===== src/rtl/l1_l2_arbiter.sv =====
// l1_l2_arbiter: shares the single L2 request port between the L1 I-cache
// and L1 D-cache controllers. One transaction is outstanding at a time.
// A granted request is latched and presented to L2 on the next cycle.
// L2's ready pulse is routed combinationally back to the owning side only.
// Each completion is followed by one RELEASE cycle, so the finished requester
// can drop its level request before the next arbitration.
// Optional build macro ARB_FIXED_PRIO_EN: when defined, the D-side always
// wins ties. When undefined (default), ties alternate round-robin.
module l1_l2_arbiter #(
    parameter int TNUM = 21,
    parameter int INUM = 26 - TNUM
) (
    input  logic            clk,
    input  logic            nrst,
    input  logic            read_I_ARB,
    input  logic [TNUM-1:0] tag_I_ARB,
    input  logic [INUM-1:0] index_I_ARB,
    output logic            ready_ARB_I,
    input  logic            read_D_ARB,
    input  logic            write_D_ARB,
    input  logic [TNUM-1:0] tag_D_ARB,
    input  logic [INUM-1:0] index_D_ARB,
    output logic            ready_ARB_D,
    output logic            read_ARB_L2,
    output logic            write_ARB_L2,
    output logic [TNUM-1:0] tag_ARB_L2,
    output logic [INUM-1:0] index_ARB_L2,
    input  logic            ready_L2_ARB,
    output logic            owner,
    output logic            busy
);

    typedef enum logic [1:0] {
        IDLE    = 2'd0,
        BUSY_I  = 2'd1,
        BUSY_D  = 2'd2,
        RELEASE = 2'd3
    } state_t;

    state_t state_r;
    logic   last_grant_r;   // 0 = I-side was granted last, 1 = D-side
    logic   req_i_s;
    logic   req_d_s;
    logic   grant_s;
    logic   pick_d_s;

    // Decode pending requests and choose the winner for an IDLE-cycle grant
    always_comb begin
        req_i_s = read_I_ARB;
        req_d_s = read_D_ARB | write_D_ARB;
        grant_s = req_i_s | req_d_s;
        if (req_i_s && req_d_s) begin
`ifdef ARB_FIXED_PRIO_EN
            pick_d_s = 1'b1;
`else
            pick_d_s = ~last_grant_r;
`endif
        end else begin
            pick_d_s = req_d_s;
        end
    end

    // Route L2 completion to the current owner only, and only while a transaction is outstanding
    always_comb begin
        ready_ARB_I = 1'b0;
        ready_ARB_D = 1'b0;
        if (state_r == BUSY_I) begin
            ready_ARB_I = ready_L2_ARB;
        end else if (state_r == BUSY_D) begin
            ready_ARB_D = ready_L2_ARB;
        end else begin
            ready_ARB_I = 1'b0;
            ready_ARB_D = 1'b0;
        end
    end

    // Arbitration FSM with registered L2 command, address, owner and busy outputs
    always_ff @(posedge clk or negedge nrst) begin
        if (!nrst) begin
            state_r      <= IDLE;
            last_grant_r <= 1'b1;
            read_ARB_L2  <= 1'b0;
            write_ARB_L2 <= 1'b0;
            tag_ARB_L2   <= {TNUM{1'b0}};
            index_ARB_L2 <= {INUM{1'b0}};
            owner        <= 1'b0;
            busy         <= 1'b0;
        end else begin
            case (state_r)
                IDLE: begin
                    if (grant_s) begin
                        state_r      <= pick_d_s ? BUSY_D : BUSY_I;
                        last_grant_r <= pick_d_s;
                        owner        <= pick_d_s;
                        busy         <= 1'b1;
                        if (pick_d_s) begin
                            // A pending write-back goes first; a held read re-arbitrates later
                            tag_ARB_L2   <= tag_D_ARB;
                            index_ARB_L2 <= index_D_ARB;
                            write_ARB_L2 <= write_D_ARB;
                            read_ARB_L2  <= ~write_D_ARB;
                        end else begin
                            tag_ARB_L2   <= tag_I_ARB;
                            index_ARB_L2 <= index_I_ARB;
                            write_ARB_L2 <= 1'b0;
                            read_ARB_L2  <= 1'b1;
                        end
                    end
                end
                BUSY_I, BUSY_D: begin
                    // L2 cannot abort, so only its ready ends the transaction
                    if (ready_L2_ARB) begin
                        state_r      <= RELEASE;
                        read_ARB_L2  <= 1'b0;
                        write_ARB_L2 <= 1'b0;
                        busy         <= 1'b0;
                    end
                end
                RELEASE: begin
                    state_r <= IDLE;
                end
                default: begin
                    state_r      <= IDLE;
                    read_ARB_L2  <= 1'b0;
                    write_ARB_L2 <= 1'b0;
                    busy         <= 1'b0;
                end
            endcase
        end
    end

endmodule


===== config.mk =====
export PLATFORM = ihp-sg13g2
export DESIGN_NAME = l1_l2_arbiter
export DESIGN_NICKNAME = d
export VERILOG_FILES = /design/src/rtl/l1_l2_arbiter.sv
export SDC_FILE = /design/constraint.sdc
export NUM_CORES = 1
export LEC_CHECK = 0
export ABC_AREA = 1
export BUFFER_PORTS_ARGS = -buffer_cell sg13g2_buf_2
export CAP_MARGIN = 20
export CORE_MARGIN = 24
export CORE_UTILIZATION = 40
export CTS_BUF_LIST = sg13g2_buf_4
export DETAILED_ROUTE_END_ITERATION = 7
export HOLD_SLACK_MARGIN = 0.15
export PLACE_DENSITY_LB_ADDON = 0.15
export SLEW_MARGIN = 20
export SYNTH_ARGS = -nofsm -noshare
export SYNTH_HDL_FRONTEND = slang
export SYNTH_SLANG_ARGS = --single-unit

===== constraint.sdc =====
create_clock -name clk -period 1 [get_ports clk]
set_input_delay 0.2 -clock clk [delete_from_list [all_inputs] [get_ports clk]]
set_output_delay 0.2 -clock clk [all_outputs]
set_load 0.02 [all_outputs]

=== Word-level counts from Yosys, hierarchy flattened ===
Cells that the tools add are included.

* Flip-flop bits (word level): 33
* Input bits: 58
* Output and inout port bits: 32

* Equal/unequal tests: 5
* Muxes and demuxes: 19
* Bitwise gates (word level): 4
* Reductions and logical operators: 7

{| class="wikitable"
|+ Operators by type and width
! kind !! count
|-
| 21-bit two-way mux || 1
|-
| 1-bit two-way mux || 10
|-
| 2-bit two-way mux || 3
|-
| 1-bit case mux with 2 select lines || 3
|-
| 2-bit case mux with 3 select lines || 1
|-
| 5-bit two-way mux || 1
|-
| 2-bit equality test, second input constant || 2
|-
| 2-bit inequality test, second input constant || 2
|-
| 2-bit AND reduction || 2
|-
| 3-bit AND reduction || 1
|-
| 2-bit by 1-bit equality test with 1-bit output, second input constant || 1
|-
| 2-bit zero test || 1
|-
| 1-bit NOT || 2
|-
| 1-bit bitwise OR || 2
|-
| 2-bit nonzero test || 1
|-
| 2-bit OR reduction || 1
|-
| 1-bit logical AND || 1
|}

=== Depth between registers and ports, before layout ===
Gate-level depths: netlist of the first run.

* Depth in word-level cells: 6
* Depth in mapped cells: 8
* Gate-level depth less buffers: 7

=== Worst setup path after synthesis of the first run ===
Ideal clock, no wire load.

* Path kind: reg2reg
* Start: register state_r[1]
* End: register read_ARB_L2
* Setup time: 0.119 ns
* Arrival: 0.720 ns
* Data required time: 0.881 ns
* Path slack: 0.161 ns
* Cell stages (with the launch flop): 8
* Clock period less this slack: 0.839 ns
* Cell sequence: dfrbpq_1 -> inv_1 -> nand2_1 -> nor2b_1 -> nor2_1 -> nand2_2 -> nand2_1 -> nand2_1

* Word-level cells in the longest chain between the ends: 4

{| class="wikitable"
|+ RTL lines
! element !! RTL line !! RTL
|-
| start: declaration || 40 || <nowiki>state_t state_r;</nowiki>
|-
| start signal: assignment || 92 || <nowiki>state_r <= pick_d_s ? BUSY_D : BUSY_I;</nowiki>
|-
| 2-bit by 1-bit equality test with 1-bit output / 2-bit equality test (equally long branches) || 89 || <nowiki>case (state_r)</nowiki>
|-
| 2-bit OR reduction || 89 ||
|-
| 2-bit inequality test (no line) / 2-bit nonzero test (equally long branches) || - ||
|-
| 3-bit AND reduction (no line) || - ||
|-
| end signal: assignment || 101 || <nowiki>read_ARB_L2 <= ~write_D_ARB;</nowiki>
|-
| end: declaration || 24 || <nowiki>output logic read_ARB_L2,</nowiki>
|}

Parallel ways exist; a longest one is shown, timed or not.
A chain may end at the register's enable or synchronous reset.

=== Worst setup path after layout of the first run ===
* Start: register state_r[0]
* End: output port ready_ARB_I

* Word-level cells in the longest chain between the ends: 2

{| class="wikitable"
|+ RTL lines
! element !! RTL line !! RTL
|-
| 2-bit by 1-bit equality test with 1-bit output || 67 || <nowiki>if (state_r == BUSY_I) begin</nowiki>
|-
| 1-bit two-way mux || 67 ||
|-
| end: declaration || 18 || <nowiki>output logic ready_ARB_I,</nowiki>
|}

Every way passes these cells.

==> results of run 1 <==
-- cell usage in the layout (no fill, tap or decap) --
master / n
nand2b_2: 18
nor2_1: 2
nand2b_1: 8
inv_2: 3
a21oi_2: 1
dfrbpq_2: 1
buf_4: 10
dfrbpq_1: 32
nand3_1: 31
buf_2: 100
a21o_1: 1
nor2_2: 3
nand2_2: 4
inv_1: 13
nand2_1: 68
nor2b_1: 2
buf_1: 10
o21ai_1: 2
buf_8: 7
nand3b_1: 26
-- sequential cells by signal (all words and copies together), names as in the netlist --
register,cells
read_ARB_L2,1
tag_ARB_L2,21
index_ARB_L2,5
write_ARB_L2,1
state_r,2
last_grant_r,1
busy,1
owner,1
-- logic make-up (layout without fill, tap and decap cells) --
group / Yosys count / after routing
AND/OR/NAND/NOR: 162 / 162
flip-flops: 33 / 33
AO/OA/AOI/OAI: 4 / 4
buffers and inverters: 23 / 143
-- final cells by class --
type | count | area share (%)
inverters | 9 | 1.185
flip-flops and latches | 33 | 35.23
repair buffers | 118 | 25.24
clock buffers | 9 | 2.844
clock inverters | 7 | 0.8294
multi-input cells | 166 | 34.68
-- metrics by stage --
| step | cell area [sq um] | hold WS (ns) | TNS, ns | setup WS [ns] |
|---|---|---|---|---|
| after floorplan | 3456 | 0.2795 | 0 | 0.1615 |
| after global placement | 4396 | 0.2806 | 0 | 0.04562 |
| after detailed placement | 4396 | 0.2847 | 0 | 0.006481 |
| after CTS | 4565 | 0.2070 | 0 | 0.04083 |
| after global routing | 4594 | 0.2036 | -0.001298 | -0.001298 |
| final | 4594 | 0.2173 | 0 | 0.06442 |
-- final timing paths --
check | cells after the start | endpoint | from | slack (ns)
worst max-delay path | 3 | ready_ARB_I | state_r[0] | 0.06
worst min-delay path | 4 | index_ARB_L2[1] | index_I_ARB[1] | 0.22
worst max register to register | 7 | tag_ARB_L2[13] | last_grant_r | 0.08
worst min register to register | 2 | tag_ARB_L2[1] | tag_ARB_L2[1] | 0.29
max in group asynchronous | 3 | state_r[1] | nrst | 0.47
min in group asynchronous | 1 | tag_ARB_L2[4] | nrst | 0.26
-- what timing repair did --
action / CTS / global route
setup buffers: 0 / 1
resized for setup: 0 / 9
setup endpoints to repair: 0 / 17
-- worst max-delay path: cells and delay by family (launching register included) --
kind | cells | cell delay (ns)
buffers and inverters | 1 | 0.12
and+or+nand+nor | 2 | 0.17
DFF | 1 | 0.23
-- routing by layer --
metal | vias to the layer above | wire length [um] | global-route usage (%) | share of wire (%)
Metal1 | 979 | - | - | -
Metal2 | 731 | 4522 | 14.54 | 52
Metal3 | 24 | 3987 | 9.774 | 46
Metal4 | 0 | 127 | 0.1169 | 1.5
Metal5 | - | 0 | 0 | 0
-- power groups by stage --
stage                     registers (W)  clock network [W]  logic, W
after global placement          0.00293                  0   0.00236
after floorplan                 0.00324                  0   0.00114
after detailed placement        0.00293                  0   0.00240
after global routing            0.00298           0.000759   0.00266
final                           0.00292           0.000675   0.00238
after CTS                       0.00292           0.000694   0.00240
==> summary.txt, run 1 <==
Status
  • Outcome: complete, no violations

Floorplan
  • DIE AREA: 19,870 sq um
  • Well Taps: 0
  • DIE WIDTH: 141.0 um
  • Core ar.: 8054 sq um
  • Row count: 23
  • Initial cell density of the core: 42.92%
  • Die height: 141.0 um
  • IO Pins: 90

Synthesis
  • Avg Inst Size Synth: 15.57 sq um
  • Area contributors post-synth: dfrbpq_1, nand2_1, nand3b_1, nand3_1, nand2b_2
  • Post-synthesis mux area share: 0%
  • Synth Net Count: 280
  • Synthesized instance count: 222
  • Post-synth top cells: nand2_1, dfrbpq_1, nand3_1
  • Seq/Total Area, Yosys: 46.77%
  • #FFs+latches synth: 33
  • Compound-Gate Fraction of Synth Area: 1.312%
  • Dominant cell by count in the synthesized netlist: nand2_1
  • Synthesized cell area: 3456 sq um
  • Synth Warn #: 1
  • Top_reg_cell synth: dfrbpq_1
  • Post-synth top area share: 46.77%
  • Synth cell types: 19
  • Simple-gate area share of the yosys netlist: 44.46%
  • Largest family of logic cells by synthesized area: simple AND/OR/NAND/NOR gates
  • Post-synth top area cell: dfrbpq_1
  • Post-synthesis xor/xnor area fraction: 0%

Worst hold path
  • HP Class: in2reg

Drt
  • Routed vias/inst: 5.070
  • DR pass1 iterations: 5
  • Total Wirelength: 8638 um
  • Iteration-0 DRC Markers: 117
  • Routed wire length per instance: 25.26 um
  • Drt drc: 0
  • Vias post-DR: 1,734
  • Post-DRT Antenna Nets: 0

STA
  • Worst slew pin tran: 0.2047 ns
  • Final hold viol count: 0
  • Fmax: 1.069 GHz
  • Final slew viol count: 0
  • Max-fanout violation count: 0
  • Final setup vio count: 0
  • Fin crit period: 0.9356 ns
  • Max-slew headroom at the worst pin: 91.83%
  • RSZ-0062 raised after global routing: true
  • Final Skew: 0.004374 ns
  • Final critical-path share of the clock period: 93.56%

Setup path
  • Arr. time, crit path: 0.74 ns
  • Crit. End Element: output port
  • Type of origin of the critical path: flop
  • Worst Path Required: 0.80 ns
  • CP max FO: 4
  • Worst path cell trace: nand2_1, nor2b_1, buf_2
  • Worst path max stage delay: 0.23 ns
  • Critical path's slowest cell: dfrbpq_1
  • WS Path Type: reg2out

Power and ir drop
  • Power Density: 1301 nW/um^2
  • Share of power burned in registers: 48.9%
  • Gate power share: 39.8%
  • LEAKAGE: 240.8 nW
  • Peak supply drop: 10.10 mV
  • Switching Fraction: 31.52%
  • Switching power: 0.001884 W
  • Clock power frac: 11.3%
  • Final Power: 0.005977 W
  • Internal: 0.004093 W

Placed design
  • Hpwl dp: 7081 um
  • Placed instance count: 325
  • IO Port Bufs: 89
  • Routability cong.: 0.5365

Cells and area
  • Fill count: 476
  • Nets: 395
  • Final Core Density: 57.04%
  • Finished Layout Cells: 342
  • Multi-input logic area: 1593 sq um
  • Total inserted antenna cells: 0
  • Share of cells above drive strength 1: 42.98%
  • Synthesis-to-finish area growth: 32.91%
  • FF+latch area: 1618 sq um

GRT
  • First-pass GRT wire length: 12,800 um
  • GRT Total Usage: 5.973%
  • GR Overflow Total: 0
  • Initial antenna violation count: 0
  • Largest net degree at the start of global routing: 9
  • Vias in the first global route: 1,968

Clock tree
  • Cts hold-fix bufs: 0
  • CTS Root Buffer Type: buf_4
  • CTS Buf Count: 9
  • CTS Buffer Depth: 2
  • Clock Pin Slew Worst Setup and Hold Paths: 0.04 ns
  • CTS tree: built
  • H-tree depth reported by CTS: 3
  • Clock sinks: 33
  • Clock latency on the worst-skew pair: 0.22 ns

Flow run
  • Max-cap violations: 0
No activity file was read; power rests on OpenSTA's default activity.
==> run 2, diff against run 1 <==
--- a/config.mk
+++ b/config.mk
@@ -6,7 +6,7 @@
 export NUM_CORES = 1
 export LEC_CHECK = 0
 export ABC_AREA = 1
-export BUFFER_PORTS_ARGS = -buffer_cell sg13g2_buf_2
+export BUFFER_PORTS_ARGS = -buffer_cell sg13g2_buf_4
 export CAP_MARGIN = 20
 export CORE_MARGIN = 24
 export CORE_UTILIZATION = 40
==> run 2 against run 1 <==
Against the previous run:
- clock power rose by 2%
- final cell count did not move
- sequential power about the same
- highest routed layer unchanged
- design area increased by 9.8%
- worst hold slack got worse by 0.042 ns
- worst setup slack got worse by 0.0076 ns
- routed wire length increased by 0.16%
- largest power group unchanged
- sequential share of layout area shrank 3.1 points
- sequential cell count stayed put
- register-to-register slack hardly changed
- count of clock-buffer cells in the layout stayed put
- global-route usage increased by 0.16 points
==> summary.txt, run 2 (same netlist as run 1, synthesis figures left out) <==
GRT
  • Largest net degree at the start of global routing: 9
  • Initial antenna violation count: 0
  • GR Overflow Total: 0
  • GRT Total Usage: 6.130%
  • Metal3 Usage GRT: 10.31%
  • Gr busiest metal: Metal2
  • First-pass GRT wire length: 12,930 um
  • Routing usage on Metal4: 0%
  • GR Util Metal2: 14.68%
  • Vias in the first global route: 1,910

Clock tree
  • CTS Root Buffer Type: buf_4
  • Clock latency on the worst-skew pair: 0.23 ns
  • Cts hold-fix bufs: 0
  • Clock Pin Slew Worst Setup and Hold Paths: 0.04 ns
  • H-tree depth reported by CTS: 3
  • Clock sinks: 33
  • CTS Buffer Depth: 2
  • CTS Buf Count: 9
  • Setup bufs post-CTS: 0
  • CTS tree: built
  • Post-CTS resize count: 0

Drt
  • Routed wire length per instance: 25.30 um
  • Wire length on Metal3: 4027 um
  • DR pass1 iterations: 4
  • Routed vias/inst: 5.064
  • Iteration-0 DRC Markers: 102
  • DR WL Metal4: 36 um
  • Vias post-DR: 1,732
  • Post-DRT Antenna Nets: 0
  • Total Wirelength: 8652 um
  • WL Metal2: 4589 um
  • Drt drc: 0

Placed design
  • Cell area after placement: 4861 sq um
  • Routability cong.: 0.5291
  • IO Port Bufs: 89
  • Hpwl dp: 7229 um

Setup path
  • CP max FO: 4
  • Critical path's slowest cell: dfrbpq_2
  • Crit. End Element: output port
  • Arr. time, crit path: 0.74 ns
  • Worst path cell trace: inv_1, nand2_2, nor2b_1, buf_4
  • Worst Path Buf+Inv: 2
  • Type of origin of the critical path: flop
  • Delay-heaviest family, CP: flip-flops
  • Worst Path Required: 0.80 ns
  • WS Path Type: reg2out
  • Worst path max stage delay: 0.20 ns

Floorplan
  • Die height: 141.0 um
  • IO Pins: 90
  • Initial cell density of the core: 42.92%
  • DIE AREA: 19,870 sq um
  • Row count: 23
  • DIE WIDTH: 141.0 um
  • Well Taps: 0
  • Core ar.: 8054 sq um

Cells and area
  • Share of cells above drive strength 1: 40.64%
  • Commonest non-fill, non-tap cell in the layout: buf_4
  • Fill count: 448
  • Total inserted antenna cells: 0
  • Nets: 395
  • Biggest register: tag_ARB_L2
  • Fin area: 5042 sq um
  • Synthesis-to-finish area growth: 45.88%
  • Commonest cells after routing, fill and taps aside: buf_4, nand2_1, nand3_1, dfrbpq_1, nand3b_1
  • Biggest regs: tag_ARB_L2 x21, index_ARB_L2 x5, state_r x2
  • Max reg flops: 21

Power and ir drop
  • Peak supply drop: 10.20 mV
  • LEAKAGE: 226.4 nW
  • Power Density: 1262 nW/um^2

STA
  • Final hold viol count: 0
  • Final critical-path share of the clock period: 94.32%
  • Final Skew: 0.004717 ns
  • Worst slew pin tran: 0.2295 ns
  • Fin crit period: 0.9432 ns
  • Final slew viol count: 0
  • Max-slew headroom at the worst pin: 90.85%
  • Setup tns final: 0 ns
  • Final setup vio count: 0
  • Fmax: 1.060 GHz
  • Max-fanout violation count: 0

Flow run
  • Max-cap violations: 0

Worst hold path
  • HP Class: in2async

Status
  • Outcome: complete, no violations
[run 2: metal layers]
metal,share of wire [%],vias to the layer above
Metal4,0.42,0
Metal1,-,977
Metal2,53,745
Metal5,0,-
Metal3,47,10
[run 2: final cells by class]
cell class / instances / area, sq um / share of cell area [%]
flip-flops and latches: 33 / 1620 / 32.13
repair buffers: 118 / 1611 / 31.95
multi-input cells: 166 / 1589 / 31.52
clock buffers: 9 / 130.6 / 2.591
inverters: 9 / 52.62 / 1.044
clock inverters: 7 / 38.10 / 0.7557
[run 2: path summary, 6_finish.rpt]
| kind | from | endpoint | slack (ns) | cells past startpoint |
|---|---|---|---|---|
| max | state_r[1] | ready_ARB_I | 0.06 | 4 |
| min | nrst | tag_ARB_L2[14] | 0.18 | 1 |
| max reg2reg | state_r[1] | tag_ARB_L2[6] | 0.09 | 7 |
| min reg2reg | tag_ARB_L2[1] | tag_ARB_L2[1] | 0.29 | 2 |
| max in group asynchronous | nrst | state_r[1] | 0.53 | 2 |
| min in group clk | tag_I_ARB[0] | tag_ARB_L2[0] | 0.21 | 4 |
[run 2: worst register-to-register path: cells and delay by family, from the launching register on]
kind,cells,stage delay [ns]
buffers and inverters,3,0.25
AND/OR/NAND/NOR,3,0.24
flip-flops,1,0.20
AO/OA/AOI/OAI,1,0.10
[run 2: power breakdown]
part	total [W]	internal, W	switching [W]
sequential	0.00295	0.00272	0.000236
combinational	0.00272	0.00137	0.00134
clock	0.000690	0.000350	0.000340
[run 2: stage by stage]
step,utilization (%),hold WS [ns],power [W],setup WS [ns],instances
global route,62.60,0.1657,0.006758,-0.01323,342
CTS,62.45,0.1770,0.006420,0.01878,342
detailed placement,60.35,0.2858,0.005722,0.02056,326
floorplan,-,0.2795,0.004378,0.1615,222
global placement,60.35,0.2842,0.005693,0.01293,326
finish,62.60,0.1752,0.006362,0.05681,342
==> run 3, diff against run 2 <==
--- a/config.mk
+++ b/config.mk
@@ -13,7 +13,7 @@
 export CTS_BUF_LIST = sg13g2_buf_4
 export DETAILED_ROUTE_END_ITERATION = 7
 export HOLD_SLACK_MARGIN = 0.15
-export PLACE_DENSITY_LB_ADDON = 0.15
+export PLACE_DENSITY_LB_ADDON = 0.08
 export SLEW_MARGIN = 20
 export SYNTH_ARGS = -nofsm -noshare
 export SYNTH_HDL_FRONTEND = slang
==> run 3 against run 2 <==
Against the previous run:
- clock power is 1% lower
- count of clock-buffer cells in the layout stayed put
- worst hold slack improved by 0.016 ns
- clock skew is essentially flat
- critical path type unchanged
==> summary.txt, run 3 (same netlist as run 1, synthesis figures left out) <==
Floorplan
  • Row count: 23
  • DIE AREA: 19,870 sq um
  • Well Taps: 0
  • IO Pins: 90
  • DIE WIDTH: 141.0 um
  • Die height: 141.0 um
  • Core ar.: 8054 sq um
  • Initial cell density of the core: 42.92%

Setup path
  • Delay-heaviest family, CP: flip-flops
  • Worst Path Required: 0.80 ns
  • Reg2reg setup slack: 0.11 ns
  • Type of origin of the critical path: flop
  • CP max FO: 4
  • Critical path's slowest cell: dfrbpq_2
  • Arr. time, crit path: 0.74 ns
  • Worst Path Buf+Inv: 2
  • Worst path cell trace: inv_1, nand2_1, nor2b_2, buf_4
  • Crit. End Element: output port
  • Worst path max stage delay: 0.20 ns
  • WS Path Type: reg2out

Cells and area
  • Biggest regs: tag_ARB_L2 x21, index_ARB_L2 x5, state_r x2
  • Nets: 399
  • Total inserted antenna cells: 0
  • Synthesis-to-finish area growth: 46.98%
  • Biggest register: tag_ARB_L2
  • Max reg flops: 21
  • Commonest cells after routing, fill and taps aside: buf_4, nand2_1, nand3_1, dfrbpq_1, nand3b_1
  • Commonest non-fill, non-tap cell in the layout: buf_4
  • Share of cells above drive strength 1: 42.20%

Power and ir drop
  • Internal: 0.004439 W
  • Gate power share: 43.0%
  • Final Power: 0.006370 W
  • Switching power: 0.001932 W
  • LEAKAGE: 222.6 nW
  • Switching Fraction: 30.32%
  • Power Density: 1254 nW/um^2
  • Clock power frac: 10.7%
  • Peak supply drop: 15.43 mV
  • Share of power burned in registers: 46.3%

Clock tree
  • CTS tree: built
  • Clock latency on the worst-skew pair: 0.22 ns
  • Clock sinks: 33
  • Clock Pin Slew Worst Setup and Hold Paths: 0.04 ns
  • Cts hold-fix bufs: 0
  • CTS Buffer Depth: 2
  • CTS Buf Count: 9
  • H-tree depth reported by CTS: 3
  • CTS Root Buffer Type: buf_4

STA
  • Final critical-path share of the clock period: 94.18%
  • RSZ-0062 raised after global routing: false
  • Setup tns final: 0 ns
  • Final Skew: 0.004621 ns
  • Worst slew pin tran: 0.2213 ns
  • Max-slew headroom at the worst pin: 91.17%
  • Fin crit period: 0.9418 ns
  • Final setup vio count: 0
  • Max-fanout violation count: 0
  • Final slew viol count: 0
  • Fmax: 1.062 GHz
  • Final hold viol count: 0

Drt
  • Drt drc: 0
  • Post-DRT Antenna Nets: 0
  • Total Wirelength: 8770 um
  • Vias post-DR: 1,767
  • Routed vias/inst: 5.107
  • Iteration-0 DRC Markers: 73
  • Routed wire length per instance: 25.35 um
  • DR pass1 iterations: 4

GRT
  • Largest net degree at the start of global routing: 9
  • First-pass GRT wire length: 13,370 um
  • Initial antenna violation count: 0
  • GRT Total Usage: 6.253%
  • GR Overflow Total: 0
  • Vias in the first global route: 2,010

Flow run
  • Max-cap violations: 0

Placed design
  • IO Port Bufs: 89
  • Routability cong.: 0.5673
  • Hpwl dp: 7325 um

Worst hold path
  • HP Class: in2async

Status
  • Outcome: complete, no violations
## run 3: cell types whose count changed in the layout (fill, tap and decap cells not counted), sizes merged
cell,delta
buf,+4
## run 3: metal layers
metal,global-route usage (%),vias to the layer above,routed length [um]
Metal5,0,-,0
Metal1,-,984,-
Metal2,15.64,776,4854
Metal3,10.01,7,3857
Metal4,0,0,59
## run 3: timing repair
| action | in CTS | in global routing |
|---|---|---|
| setup buffers | 0 | 4 |
| resized for setup | 0 | 8 |
| endpoints found under the setup margin | 0 | 23 |
| hold endpoints to repair | 0 | 0 |
## run 3: layout make-up
| class | instances | area [sq um] |
|---|---|---|
| clock buffer | 9 | 130.6 |
| clock inverter | 7 | 38.10 |
| fill | 447 | 2974 |
| inverter | 9 | 52.62 |
| multi-input combinational | 166 | 1593 |
| sequential | 33 | 1620 |
| timing repair buffer | 122 | 1646 |
## run 3: power by group through the flow
stage	Clock, W	Combinational, W	Sequential [W]
after global routing	0.000759	0.00302	0.00301
after global placement	0	0.00264	0.00296
after floorplan	0	0.00114	0.00324
final	0.000683	0.00274	0.00295
after detailed placement	0	0.00268	0.00297
after CTS	0.000695	0.00270	0.00295
## run 3: worst paths after layout
kind                               startpoint             to  cells after the start
max in group asynchronous                nrst          owner                      2
worst min-delay path                     nrst  tag_ARB_L2[3]                      1
worst max register to register   last_grant_r  tag_ARB_L2[1]                      7
worst min register to register  tag_ARB_L2[3]  tag_ARB_L2[3]                      2
min in group clk                 tag_I_ARB[0]  tag_ARB_L2[0]                      4
worst max-delay path               state_r[1]    ready_ARB_I                      4
## run 3: through the flow
stage / hold WS, ns / setup WS, ns / std cells / instance area (sq um) / utilization, %
6_report: 0.1916 / 0.05818 / 346 / 5080 / 63.08
5_1_grt: 0.1756 / 0.006532 / 346 / 5080 / 63.08
4_1_cts: 0.1904 / 0.01689 / 342 / 5008 / 62.18
3_5_place_dp: 0.2889 / 0.02333 / 326 / 4839 / 60.08
3_3_place_gp: 0.2852 / 0.04995 / 326 / 4839 / 60.08
2_1_floorplan: 0.2795 / 0.1615 / 222 / 3456 / -
